**config.mk**
```make
export PLATFORM = asap7
export DESIGN_NAME = uart_tx_arbiter
export DESIGN_NICKNAME = d
export VERILOG_FILES = /design/src/rtl/uart_pkg.sv /design/src/rtl/uart_byte_fifo.sv /design/src/rtl/uart_tx_arbiter.sv
export SDC_FILE = /design/constraint.sdc
export NUM_CORES = 1
export LEC_CHECK = 0
export ABC_AREA = 1
export BUFFER_PORTS_ARGS = -buffer_cell BUFx3_ASAP7_75t_R
export CORE_MARGIN = 0.5
export CORE_UTILIZATION = 59
export CORNER = TC
export CTS_CLUSTER_DIAMETER = 20
export DETAILED_ROUTE_END_ITERATION = 10
export GPL_TIMING_DRIVEN = 0
export PLACE_DENSITY = 0.94
export SLEW_MARGIN = 20
export SYNTH_ARGS = -nofsm -noshare
export SYNTH_HDL_FRONTEND = slang
export SYNTH_SLANG_ARGS = --single-unit
```
**constraint.sdc**
```tcl
# times in ps, capacitances in fF
create_clock -name clk_i -period 400 [get_ports clk_i]
set_clock_uncertainty 5 [all_clocks]
set_input_delay 40 -clock clk_i [delete_from_list [all_inputs] [get_ports clk_i]]
set_output_delay 40 -clock clk_i [all_outputs]
set_load 3 [all_outputs]
```
**src/rtl/uart_pkg.sv**
```systemverilog
// Shared types and constants for the uart_tx arbiter.
package uart_pkg;

   localparam int unsigned UART_BYTE_W = 8;
   localparam int unsigned UART_BUS_W  = 32;

   localparam logic [UART_BUS_W-1:0] UART_DATA_ADDR   = 32'h0;
   localparam logic [UART_BUS_W-1:0] UART_STATUS_ADDR = 32'h8;
   localparam int unsigned           UART_BUSY_BIT    = 0;

   typedef enum logic [1:0] {
      ARB_IDLE,
      ARB_POLL,
      ARB_WRITE,
      ARB_WAIT
   } uart_arb_state_t;

   typedef struct packed {
      logic                  req;
      logic                  we;
      logic [UART_BUS_W-1:0] addr;
      logic [UART_BUS_W-1:0] wdata;
   } uart_bus_t;

   // Prefer the requester that was not served last; fall back to the other one.
   function automatic logic pick_grant(input logic last, input logic has0, input logic has1);
      if (last) begin
         return has0 ? 1'b0 : 1'b1;
      end
      return has1 ? 1'b1 : 1'b0;
   endfunction

endpackage

```
**src/rtl/uart_byte_fifo.sv**
```systemverilog
// Byte FIFO with an extra pointer bit to tell full from empty.
module uart_byte_fifo
   import uart_pkg::*;
#(
   parameter int unsigned DEPTH = 8
) (
   input  logic                   clk_i,
   input  logic                   rst_i,
   input  logic                   push,
   input  logic                   pop,
   input  logic [UART_BYTE_W-1:0] din,
   output logic [UART_BYTE_W-1:0] dout,
   output logic                   full,
   output logic                   empty
);

   localparam int unsigned AW = (DEPTH > 1) ? $clog2(DEPTH) : 1;

   logic [AW:0]            wr_ptr;
   logic [AW:0]            rd_ptr;
   logic [UART_BYTE_W-1:0] mem [DEPTH];
   logic                   do_push;
   logic                   do_pop;

   // Full/empty come from registered pointers only, so a pop never frees a slot for the same-cycle push.
   assign full    = (wr_ptr[AW] != rd_ptr[AW]) && (wr_ptr[AW-1:0] == rd_ptr[AW-1:0]);
   assign empty   = (wr_ptr == rd_ptr);
   assign do_push = push && !full;
   assign do_pop  = pop && !empty;
   assign dout    = mem[rd_ptr[AW-1:0]];

   always_ff @(posedge clk_i or posedge rst_i) begin
      if (rst_i) begin
         wr_ptr <= '0;
         rd_ptr <= '0;
      end else begin
         if (do_push) wr_ptr <= wr_ptr + (AW+1)'(1);
         if (do_pop)  rd_ptr <= rd_ptr + (AW+1)'(1);
      end
   end

   // Storage carries no reset; only slots between the pointers are ever read.
   always_ff @(posedge clk_i) begin
      if (do_push) mem[wr_ptr[AW-1:0]] <= din;
   end

endmodule

```
**src/rtl/uart_tx_arbiter.sv**
```systemverilog
// Round-robin sharing of one uart_tx core-protocol port between two byte requesters.
// Optional UART_ARB_BURST_EN lets a grant send up to BURST consecutive bytes.
module uart_tx_arbiter
   import uart_pkg::*;
#(
   parameter int unsigned DEPTH = 8,
   parameter int unsigned BURST = 4
) (
   input  logic                   clk_i,
   input  logic                   rst_i,
   input  logic                   rq0_valid_i,
   input  logic [UART_BYTE_W-1:0] rq0_data_i,
   output logic                   rq0_ready_o,
   input  logic                   rq1_valid_i,
   input  logic [UART_BYTE_W-1:0] rq1_data_i,
   output logic                   rq1_ready_o,
   output logic                   tx_req_o,
   output logic                   tx_we_o,
   output logic [UART_BUS_W-1:0]  tx_addr_o,
   output logic [UART_BUS_W-1:0]  tx_wdata_o,
   input  logic [UART_BUS_W-1:0]  tx_rdata_i,
   output logic                   idle_o
);

   uart_arb_state_t        state_q, state_d;
   logic                   grant_q, grant_d;
   logic                   last_q, last_d;
   logic [1:0]             full;
   logic [1:0]             empty;
   logic [1:0]             pop;
   logic [UART_BYTE_W-1:0] head0, head1;
   uart_bus_t              bus_q, bus_d;

`ifdef UART_ARB_BURST_EN
   localparam int unsigned BW = $clog2(BURST + 1);
   logic [BW-1:0] cnt_q, cnt_d;
   logic          unused_rdata;
   assign unused_rdata = ^tx_rdata_i[UART_BUS_W-1:1];
`else
   logic unused_rdata;
   assign unused_rdata = ^{tx_rdata_i[UART_BUS_W-1:1], 32'(BURST)};
`endif

   uart_byte_fifo #(.DEPTH(DEPTH)) u_fifo0 (
      .clk_i (clk_i),
      .rst_i (rst_i),
      .push  (rq0_valid_i),
      .pop   (pop[0]),
      .din   (rq0_data_i),
      .dout  (head0),
      .full  (full[0]),
      .empty (empty[0])
   );

   uart_byte_fifo #(.DEPTH(DEPTH)) u_fifo1 (
      .clk_i (clk_i),
      .rst_i (rst_i),
      .push  (rq1_valid_i),
      .pop   (pop[1]),
      .din   (rq1_data_i),
      .dout  (head1),
      .full  (full[1]),
      .empty (empty[1])
   );

   assign rq0_ready_o = !full[0];
   assign rq1_ready_o = !full[1];
   assign idle_o      = (state_q == ARB_IDLE) && (&empty);

   assign tx_req_o   = bus_q.req;
   assign tx_we_o    = bus_q.we;
   assign tx_addr_o  = bus_q.addr;
   assign tx_wdata_o = bus_q.wdata;

   // State, grant and bus registers; the bus is registered from the next-state decode.
   always_ff @(posedge clk_i or posedge rst_i) begin
      if (rst_i) begin
         state_q <= ARB_IDLE;
         grant_q <= 1'b0;
         last_q  <= 1'b1;
         bus_q   <= '0;
`ifdef UART_ARB_BURST_EN
         cnt_q   <= '0;
`endif
      end else begin
         state_q <= state_d;
         grant_q <= grant_d;
         last_q  <= last_d;
         bus_q   <= bus_d;
`ifdef UART_ARB_BURST_EN
         cnt_q   <= cnt_d;
`endif
      end
   end

   // Scheduler next-state, pop and bus decode.
   always_comb begin
      state_d = state_q;
      grant_d = grant_q;
      last_d  = last_q;
      pop     = '0;
      bus_d   = '0;
`ifdef UART_ARB_BURST_EN
      cnt_d   = cnt_q;
`endif

      case (state_q)
         ARB_IDLE: begin
            if (!(&empty)) begin
               grant_d = pick_grant(last_q, !empty[0], !empty[1]);
               state_d = ARB_POLL;
`ifdef UART_ARB_BURST_EN
               cnt_d   = '0;
`endif
            end
         end
         ARB_POLL: begin
            if (!tx_rdata_i[UART_BUSY_BIT]) state_d = ARB_WRITE;
         end
         ARB_WRITE: begin
            pop[0]  = !grant_q;
            pop[1]  = grant_q;
            last_d  = grant_q;
            state_d = ARB_WAIT;
`ifdef UART_ARB_BURST_EN
            cnt_d   = cnt_q + BW'(1);
`endif
         end
         ARB_WAIT: begin
            state_d = ARB_IDLE;
`ifdef UART_ARB_BURST_EN
            if (!empty[grant_q] && (cnt_q < BW'(BURST))) state_d = ARB_POLL;
`endif
         end
         default: state_d = ARB_IDLE;
      endcase

      case (state_d)
         ARB_POLL: begin
            bus_d.req  = 1'b1;
            bus_d.addr = UART_STATUS_ADDR;
         end
         ARB_WRITE: begin
            bus_d.req   = 1'b1;
            bus_d.we    = 1'b1;
            bus_d.addr  = UART_DATA_ADDR;
            bus_d.wdata = UART_BUS_W'(grant_d ? head1 : head0);
         end
         default: bus_d = '0;
      endcase
   end

endmodule

```
==> results.toml, run 1 <==
[run_status]
outcome = "finished, final reports clean"

[setup_path]
end_kind = "primary output"
critPathRequiredTime_ps = 355
critPathMaxStageDelay_ps = 77
path_cells = "XNOR2x1, NAND2x2, NOR2x1, AND3x1, BUFx3"
worstSetupPathType = "reg -> out"
worstPathArrival_ps = 294
crit_family = "flip-flops"
critical_path_buf_inv_count = 1
startpoint_type = "register"
cp_max_fo = 4
crit_slowest_cell = "DFFASRHQNx1"

[route]
drc = 0
first_pass_iters = 4
initialDrtViolationCount = 234
dr_total_vias = 8860
drt_wl_total_um = 2501
viasPerCell = 7.233
wl_per_cell_um = 2.042
detail-route-antenna-nets = 0

[global_routing]
grt_pass1_vias = 8171
grt_max_degree = 19
grt_pass1_wl_um = 4040
track_usage = 0.1309
overflow = 0

[placed_design]
gp_congestion = 0.5886
hpwl_um = 1717
port_buffers = 34

[floorplan]
ioPinCount = 121
die_w_um = 15.39
core.rowCount = 53
core-area_um2 = 204.8
fp.dieH_um = 15.39
dieArea_um2 = 236.9
start_util = 0.5969

[yosys]
yosys-top-cells-count = "AO21x1, DFFHQNx1, OAI21x1"
syn_area_per_cell_um2 = 0.1303
synth.top_cell.area_share = 0.3054
yosys_warnings = 1
synthesis.instances = 938
synthesis.area_um2 = 122.2
synth-seq-cells = 159
synth.most_common_cell = "AO21x1"
yosys-top-cells-area = "DFFHQNx1, AO21x1, DFFASRHQNx1"
ys_types = 30
yosysTopAreaCell = "DFFHQNx1"
yosysSeqAreaShare = 0.4015
async_reset_ff_frac = 0.1950
ys.flop_type = "DFFHQNx1"

[power_and_ir_drop]
p_leak_nw = 112.2
p_clk_frac = 0.160
seq_power_share = 0.331
power.density_nw_per_um2 = 22210
p_int_mw = 1.893
switching_share = 0.4032
p_switching_mw = 1.280
comb_power_share = 0.509
peakVddDrop_v = 0.006983

[flow_run]
max_cap_viol_count = 0

[timing]
post-route-min-period_ps = 338.7
fmax_mhz = 2952
hold_viol_final = 0
worst_pin_slew_ps = 135.0
slew_headroom = 0.5781
setup_tns_ps = 0
period_share = 0.8469
rsz0062_at_grt = "false"
setup_violations = 0
drv_slew = 0

[clocking]
clk_pin_slew_ps = 20
cts_buffer_depth = 2
clock_latency_ps = 87
clock-sinks = 159
tritoncts = "done"
clock-root-buffer = "BUFx4"
htreeDepth = 4
cts_made_buffers = 17

[final_layout]
fill_cells = 826
post-route-util = 0.6977
nNetsFinal = 1158
num_antenna_cells = 0
syn_to_final_growth_pct = 16.89
drive_gt1_frac = 0.2779

[min_path]
min_path_type = "in -> reg"
-- kinds of logic (layout without fill, tap and decap cells) --
family,count (synthesis),count (layout),synth area share
AO/OA/AOI/OAI,361,361,0.3006
XOR/XNOR,27,27,0.03579
AND/OR/NAND/NOR,223,223,0.1658
buffers and inverters,166,263,0.09555
other,2,86,0.0007157
flip-flops,159,159,0.4015
-- layer usage --
metal | GRT usage | part of all wire | wire [um] | up-vias
M5 | 0.02929 | 0.025 | 62 | 2
M3 | 0.2703 | 0.51 | 1288 | 711
M4 | 0.03069 | 0.13 | 319 | 93
M7 | 0 | 0 | 0 | -
M6 | 0 | 0 | 0 | 0
M1 | - | - | - | 3336
M2 | 0.3074 | 0.33 | 829 | 4718
-- cell type report --
cell class | count | area [um2] | area share
multi-input cells | 611 | 61.38 | 0.4296
flip-flops and latches | 159 | 49.08 | 0.3435
plain buffers | 110 | 9.185 | 0.06429
repair buffers | 65 | 5.453 | 0.03817
clock buffers | 20 | 4.680 | 0.03276
tie cells | 86 | 3.762 | 0.02633
clock inverters | 12 | 3.747 | 0.02623
well taps | 106 | 3.091 | 0.02163
inverters | 56 | 2.493 | 0.01745
-- power by group through the flow --
stage	Clock, mW	Sequential, mW	Combinational (mW)
after floorplan	0	1.05	1.39
after global placement	0	1.06	1.56
after detailed placement	0	1.07	1.58
after CTS	0.505	1.05	1.60
after global routing	0.521	1.06	1.68
final	0.506	1.05	1.62
-- state kept, by name, summed over array words and instances (netlist names) --
name / count
u_fifo0.wr_ptr: 4
tx_addr_o: 1
u_fifo0.mem: 64
last_q: 1
tx_wdata_o: 8
u_fifo1.rd_ptr: 4
state_q: 2
u_fifo1.mem: 64
tx_we_o: 1
tx_req_o: 1
grant_q: 1
u_fifo0.rd_ptr: 4
u_fifo1.wr_ptr: 4
-- placed cells by master (no fill, tap or decap), drive strengths merged --
master,synthesis,final
BUF,110,195
AO21,183,183
DFFHQN,128,128
OAI21,99,99
NAND2,94,94
OR3,57,57
INV,56,57
TIELO,1,55
AOI21,52,52
AND2,41,41
DFFASRHQN,31,31
TIEHI,1,31
NOR2,27,27
XOR2,19,19
OA21,18,18
CKINVDC,0,11
OA22,8,8
XNOR2,8,8
AND3,4,4
OA211,1,1
-- tightest hold or removal path: stages --
cell	delay (ps)
BUFx3	12
INVx1	6
AOI21x1	19
XOR2x2	32
-- path summary, 6_finish.rpt --
check | startpoint | to | slack, ps | cells after the start
setup / recovery | u_fifo0.wr_ptr[0] | idle_o | 61 | 5
hold / removal | rq1_valid_i | u_fifo1.wr_ptr[0] | 3 | 4
setup reg to reg | u_fifo1.wr_ptr[2] | u_fifo1.wr_ptr[3] | 70 | 6
hold reg to reg | u_fifo1.mem[3][7] | u_fifo1.mem[3][7] | 58 | 2
max in group asynchronous | rst_i | u_fifo0.wr_ptr[2] | 329 | 6
min in group asynchronous | rst_i | tx_wdata_o[0] | 6 | 5
-- timing repair --
item | CTS | global route
hold endpoints to repair | 96 | 0
setup buffers | 0 | 0
hold buffers | 28 | 0
resized for setup | 0 | 0
-- per-stage QoR --
| stage | setup slack [ps] | instance area [um2] | cells | hold slack [ps] | power, mW |
|---|---|---|---|---|---|
| after floorplan | 102.9 | 125.9 | 1022 | 45.84 | 2.435 |
| after global placement | 82.87 | 132.0 | 1162 | 56.30 | 2.615 |
| after detailed placement | 79.93 | 132.4 | 1165 | 51.33 | 2.643 |
| after CTS | 59.39 | 142.9 | 1225 | 2.514 | 3.154 |
| after global routing | 49.45 | 142.9 | 1225 | 0.09005 | 3.264 |
| final | 61.26 | 142.9 | 1225 | 2.877 | 3.173 |
Note: power is estimated with default switching activity, not from simulation.
==> inputs of run 2 (changes only) <==
ABC_AREA = 0   (was 1)
CORE_UTILIZATION = 58   (was 59)
clock period = 327 ps   (was 400 ps; I/O delays follow)
==> results.toml, run 2 <==
[power_and_ir_drop]
comb_power_share = 0.489
peakVddDrop_v = 0.007619
p_clk_frac = 0.152
p_int_mw = 2.400
switching_share = 0.3447
p_leak_nw = 116.2
seq_power_share = 0.359
power.density_nw_per_um2 = 26820
p_switching_mw = 1.263
power_mw = 3.663

[final_layout]
final_common_cell = "DFFHQNx1"
syn_to_final_growth_pct = 18.47
num_antenna_cells = 0
fill_cells = 845
area.sequential_um2 = 49.08
multi_input_area_um2 = 51.73
final_cell_mix = "DFFHQNx1, BUFx2, NOR2x1"
nNetsFinal = 1155
final_area_um2 = 136.5
drive_gt1_frac = 0.3683

[run_status]
outcome = "complete, but fails checks"
violations = "setup timing"

[route]
m3_length_um = 1154
initialDrtViolationCount = 241
dr_total_vias = 8326
wl_per_cell_um = 1.903
drc = 0
wl_m2_um = 777
first_pass_iters = 4
detail-route-antenna-nets = 0
viasPerCell = 6.825
m4_length_um = 323
drt_wl_total_um = 2322

[yosys]
async_reset_ff_frac = 0.1950
synth-seq-cells = 159
yosys-top-cells-count = "DFFHQNx1, NOR2x1, AO21x1"
ys_types = 31
ys.flop_type = "DFFHQNx1"
synth.top_cell.area_share = 0.3238
synth.most_common_cell = "DFFHQNx1"
yosys-top-cells-area = "DFFHQNx1, DFFASRHQNx1, NOR2x1"
synthesis.instances = 898
synthesis.area_um2 = 115.3
yosys_warnings = 1
syn_area_per_cell_um2 = 0.1283
yosysSeqAreaShare = 0.4258
yosysTopAreaCell = "DFFHQNx1"

[global_routing]
track_usage = 0.1237
grt_max_degree = 32
overflow = 0
grt_pass1_vias = 7317
grt_pass1_wl_um = 3566

[clocking]
clock_latency_ps = 85
clock-sinks = 159
clk_pin_slew_ps = 16
htreeDepth = 4
cts_buffer_depth = 2
tritoncts = "done"
clock-root-buffer = "BUFx4"
cts_made_buffers = 17

[placed_design]
place_area_um2 = 124.9
hpwl_um = 1522
gp_congestion = 0.5876
port_buffers = 34

[timing]
drv_slew = 0
worst_pin_slew_ps = 138.9
fmax_mhz = 2993
period_share = 1.022
slew_headroom = 0.5660
hold_viol_final = 0
setup_tns_ps = -15.25
setup_violations = 6
worst_slack_ps = -7.076
post-route-min-period_ps = 334.1
rsz0062_at_grt = "true"

[setup_path]
critPathMaxStageDelay_ps = 79
critPathRequiredTime_ps = 289
crit_family = "flip-flops"
worstSetupPathType = "reg -> out"
worstPathArrival_ps = 296
crit_slowest_cell = "DFFASRHQNx1"
startpoint_type = "register"
critical_path_buf_inv_count = 1
cp_max_fo = 5
end_kind = "primary output"
path_cells = "XNOR2x2, AND4x2, AND3x1, BUFx3"

[floorplan]
die_w_um = 15.10
start_util = 0.5847
core-area_um2 = 197.1
core.rowCount = 52
dieArea_um2 = 227.9
ioPinCount = 121
fp.dieH_um = 15.10

[min_path]
min_path_type = "in -> async"

[flow_run]
max_cap_viol_count = 0
run 2: worst register-to-register path, stage delays in order (launching register included):
cell and delay [ps]:
DFFASRHQNx1 69, BUFx3 28, XOR2x1 25, OR4x2 58, BUFx3 28, NAND2x2 11, OR4x1 20, BUFx6f 24
BUFx12f 23, XOR2x2 24
run 2: layer usage:
| metal | global-route usage | vias to the layer above | part of all wire |
|---|---|---|---|
| M2 | 0.2873 | 4357 | 0.33 |
| M1 | - | 3188 | - |
| M6 | 0 | 0 | 0 |
| M7 | 0 | - | 0 |
| M3 | 0.2500 | 684 | 0.50 |
| M5 | 0.03241 | 0 | 0.029 |
| M4 | 0.03452 | 97 | 0.14 |
run 2: worst paths after layout:
kind                                    from                end  slack [ps]  cells after the start
max in group asynchronous              rst_i             last_q         238                      4
min                                    rst_i           tx_req_o           3                      4
max reg2reg                u_fifo1.rd_ptr[0]  u_fifo1.wr_ptr[3]          -7                      9
min reg2reg                u_fifo1.mem[7][0]  u_fifo1.mem[7][0]          61                      2
min in group clk_i             tx_rdata_i[0]       tx_addr_o[3]           3                      4
max                        u_fifo0.wr_ptr[2]             idle_o          -7                      4
run 2: logic make-up after synthesis:
logic type / Yosys count / share of synthesized area
AO/OA/AOI/OAI: 219 / 0.1900
XOR/XNOR: 28 / 0.03947
buffers and inverters: 210 / 0.1290
flip-flops: 159 / 0.4258
other: 2 / 0.0007590
AND/OR/NAND/NOR: 280 / 0.2149
run 2: repair_timing:
| item | in CTS | in global routing |
|---|---|---|
| cloned | 0 | 3 |
| setup buffers | 3 | 28 |
| resized for setup | 4 | 13 |
| pin swaps | 0 | 11 |
| hold endpoints to repair | 135 | 31 |
| endpoints found under the setup margin | 35 | 42 |
| hold buffers | 40 | 2 |
run 2: metrics by stage:
stage | util | instances | hold WS (ps) | setup WS [ps]
final | 0.6927 | 1220 | 2.964 | -7.076
after global routing | 0.6927 | 1220 | 0.9273 | -15.65
after CTS | 0.6800 | 1195 | 0.3765 | -11.54
after detailed placement | 0.6338 | 1120 | 55.80 | -13.23
after global placement | 0.6338 | 1120 | 54.80 | -13.28
after floorplan | - | 982 | 34.48 | 11.17
run 2: power by group through the flow:
stage	Sequential, mW	Clock, mW	Combinational [mW]
6_report	1.31	0.556	1.79
2_1_floorplan	1.31	0	1.46
5_1_grt	1.33	0.573	1.85
4_1_cts	1.31	0.557	1.70
3_5_place_dp	1.33	0	1.65
3_3_place_gp	1.33	0	1.63
run 2: cell type report:
| type | instances | area share |
|---|---|---|
| repair inverters | 1 | 0.0006407 |
| well taps | 104 | 0.02221 |
| multi-input cells | 527 | 0.3789 |
| clock buffers | 24 | 0.03631 |
| inverters | 93 | 0.03043 |
| clock inverters | 8 | 0.005553 |
| tie cells | 86 | 0.02755 |
| repair buffers | 109 | 0.06599 |
| plain buffers | 109 | 0.07304 |
| flip-flops and latches | 159 | 0.3594 |
==> inputs of run 3 (changes only) <==
CTS_BUF_LIST = BUFx16f_ASAP7_75t_R   (was not set)
SLEW_MARGIN = not set   (was 20)
==> results.toml, run 3 (synthesis gave the netlist of run 2 again) <==
[run_status]
outcome = "complete, but fails checks"
violations = "setup timing"

[setup_path]
crit_slowest_cell = "DFFASRHQNx1"
r2r_slack_ps = -1
critPathLaunch = "u_fifo0.wr_ptr[1]"
cp_max_fo = 9
crit_family = "compound AO/OA/AOI/OAI gates"
critPathRequiredTime_ps = 360
critPathMaxStageDelay_ps = 60
worstPathArrival_ps = 361
path_cells = "BUFx6f, XNOR2x2, AND4x2, OA211x2, AOI21x1, INVx5, AND3x1, OA21x2"
critical_path_buf_inv_count = 2
worstSetupPathType = "reg -> reg"
startpoint_type = "register"
end_kind = "register"
r2r-start = "u_fifo0.wr_ptr[1]"

[route]
viasPerCell = 6.909
detail-route-antenna-nets = 0
drc = 0
initialDrtViolationCount = 237
m3_length_um = 1169
m4_length_um = 323
wl_per_cell_um = 1.962
wl_m2_um = 764
drt_wl_total_um = 2331
dr_total_vias = 8208
first_pass_iters = 4

[timing]
worst_pin_slew_ps = 263.8
post-route-min-period_ps = 328.0
fmax_mhz = 3049
period_share = 1.003
setup_violations = 2
worst_slack_ps = -0.9671
rsz0062_at_grt = "true"
drv_slew = 0
slew_headroom = 0.1756
setup_tns_ps = -1.235
hold_viol_final = 0

[clocking]
htreeDepth = 4
clock_latency_ps = 61
cts_buffer_depth = 2
clk_pin_slew_ps = 12
tritoncts = "done"
cts_made_buffers = 17
clock-sinks = 159
clock-root-buffer = "BUFx16f"

[final_layout]
post-route-util = 0.6855
final_area_um2 = 135.1
nNetsFinal = 1123
final_common_cell = "DFFHQNx1"
fill_cells = 798
final_cell_mix = "DFFHQNx1, NOR2x1, AO21x1"
drive_gt1_frac = 0.3423
instances_no_fill = 1188
syn_to_final_growth_pct = 17.24
num_antenna_cells = 0

[min_path]
holdCritStartpoint = "rq1_valid_i"
min_path_type = "in -> reg"

[placed_design]
hpwl_um = 1522
place_area_um2 = 124.9
port_buffers = 34
gp_congestion = 0.5876
dp_cells = 1120
place_ws_ps = -13.23

[global_routing]
track_usage = 0.1214
grt_pass1_vias = 7176
grt_pass1_wl_um = 3506
grt_max_degree = 32
overflow = 0

[floorplan]
core-area_um2 = 197.1
start_util = 0.5847
fp.dieH_um = 15.10
core.rowCount = 52
dieArea_um2 = 227.9
ioPinCount = 121
die_w_um = 15.10

[power_and_ir_drop]
p_leak_nw = 115.8
peakVddDrop_v = 0.008805
power.density_nw_per_um2 = 27710

[flow_run]
max_cap_viol_count = 0
[run 3: layer usage]
metal | GRT usage | part of all wire
M2 | 0.2818 | 0.33
M3 | 0.2513 | 0.50
M4 | 0.03071 | 0.14
M5 | 0.02701 | 0.032
M6 | 0 | 0
M7 | 0 | 0
[run 3: layout make-up]
cell class	instances	area, um2	area share
well taps	104	3.033	0.02244
repair buffers	72	6.036	0.04467
inverters	93	4.126	0.03054
multi-input cells	528	51.38	0.3802
clock buffers	19	6.094	0.04510
flip-flops and latches	159	49.08	0.3632
tie cells	86	3.762	0.02784
clock inverters	13	1.035	0.007661
plain buffers	114	10.59	0.07833
[run 3: repair_timing]
action | 4_1_cts | 5_1_grt
setup buffers | 4 | 16
endpoints found under the hold margin | 44 | 20
endpoints found under the setup margin | 28 | 33
hold buffers | 13 | 5
pin swaps | 0 | 9
resized for setup | 3 | 6
gates cloned | 1 | 0
[run 3: path summary, 6_finish.rpt]
check / end / depth (start not counted)
max: tx_wdata_o[0] / 8
min: u_fifo1.wr_ptr[0] / 3
max reg2reg: tx_wdata_o[0] / 8
min reg2reg: u_fifo1.mem[7][0] / 2
max in group asynchronous: last_q / 2
min in group asynchronous: tx_req_o / 2
[run 3: power by group]
| group | internal [mW] | total (mW) | switching (mW) |
|---|---|---|---|
| logic | 0.945 | 1.75 | 0.807 |
| clock network | 0.413 | 0.671 | 0.258 |
| registers | 1.10 | 1.32 | 0.219 |
| total | 2.46 | 3.74 | 1.28 |
[run 3: tightest hold or removal path, cell delays in order]
cell and delay (ps):
BUFx3 15, NAND2x1 11, XNOR2x2 26
[run 3: stage by stage]
step	hold WS, ps	total power, mW
after detailed placement	55.80	2.988
after global routing	5.649	3.837
after CTS	0.2212	3.685
after floorplan	34.48	2.769
after global placement	54.80	2.957
final	7.556	3.745
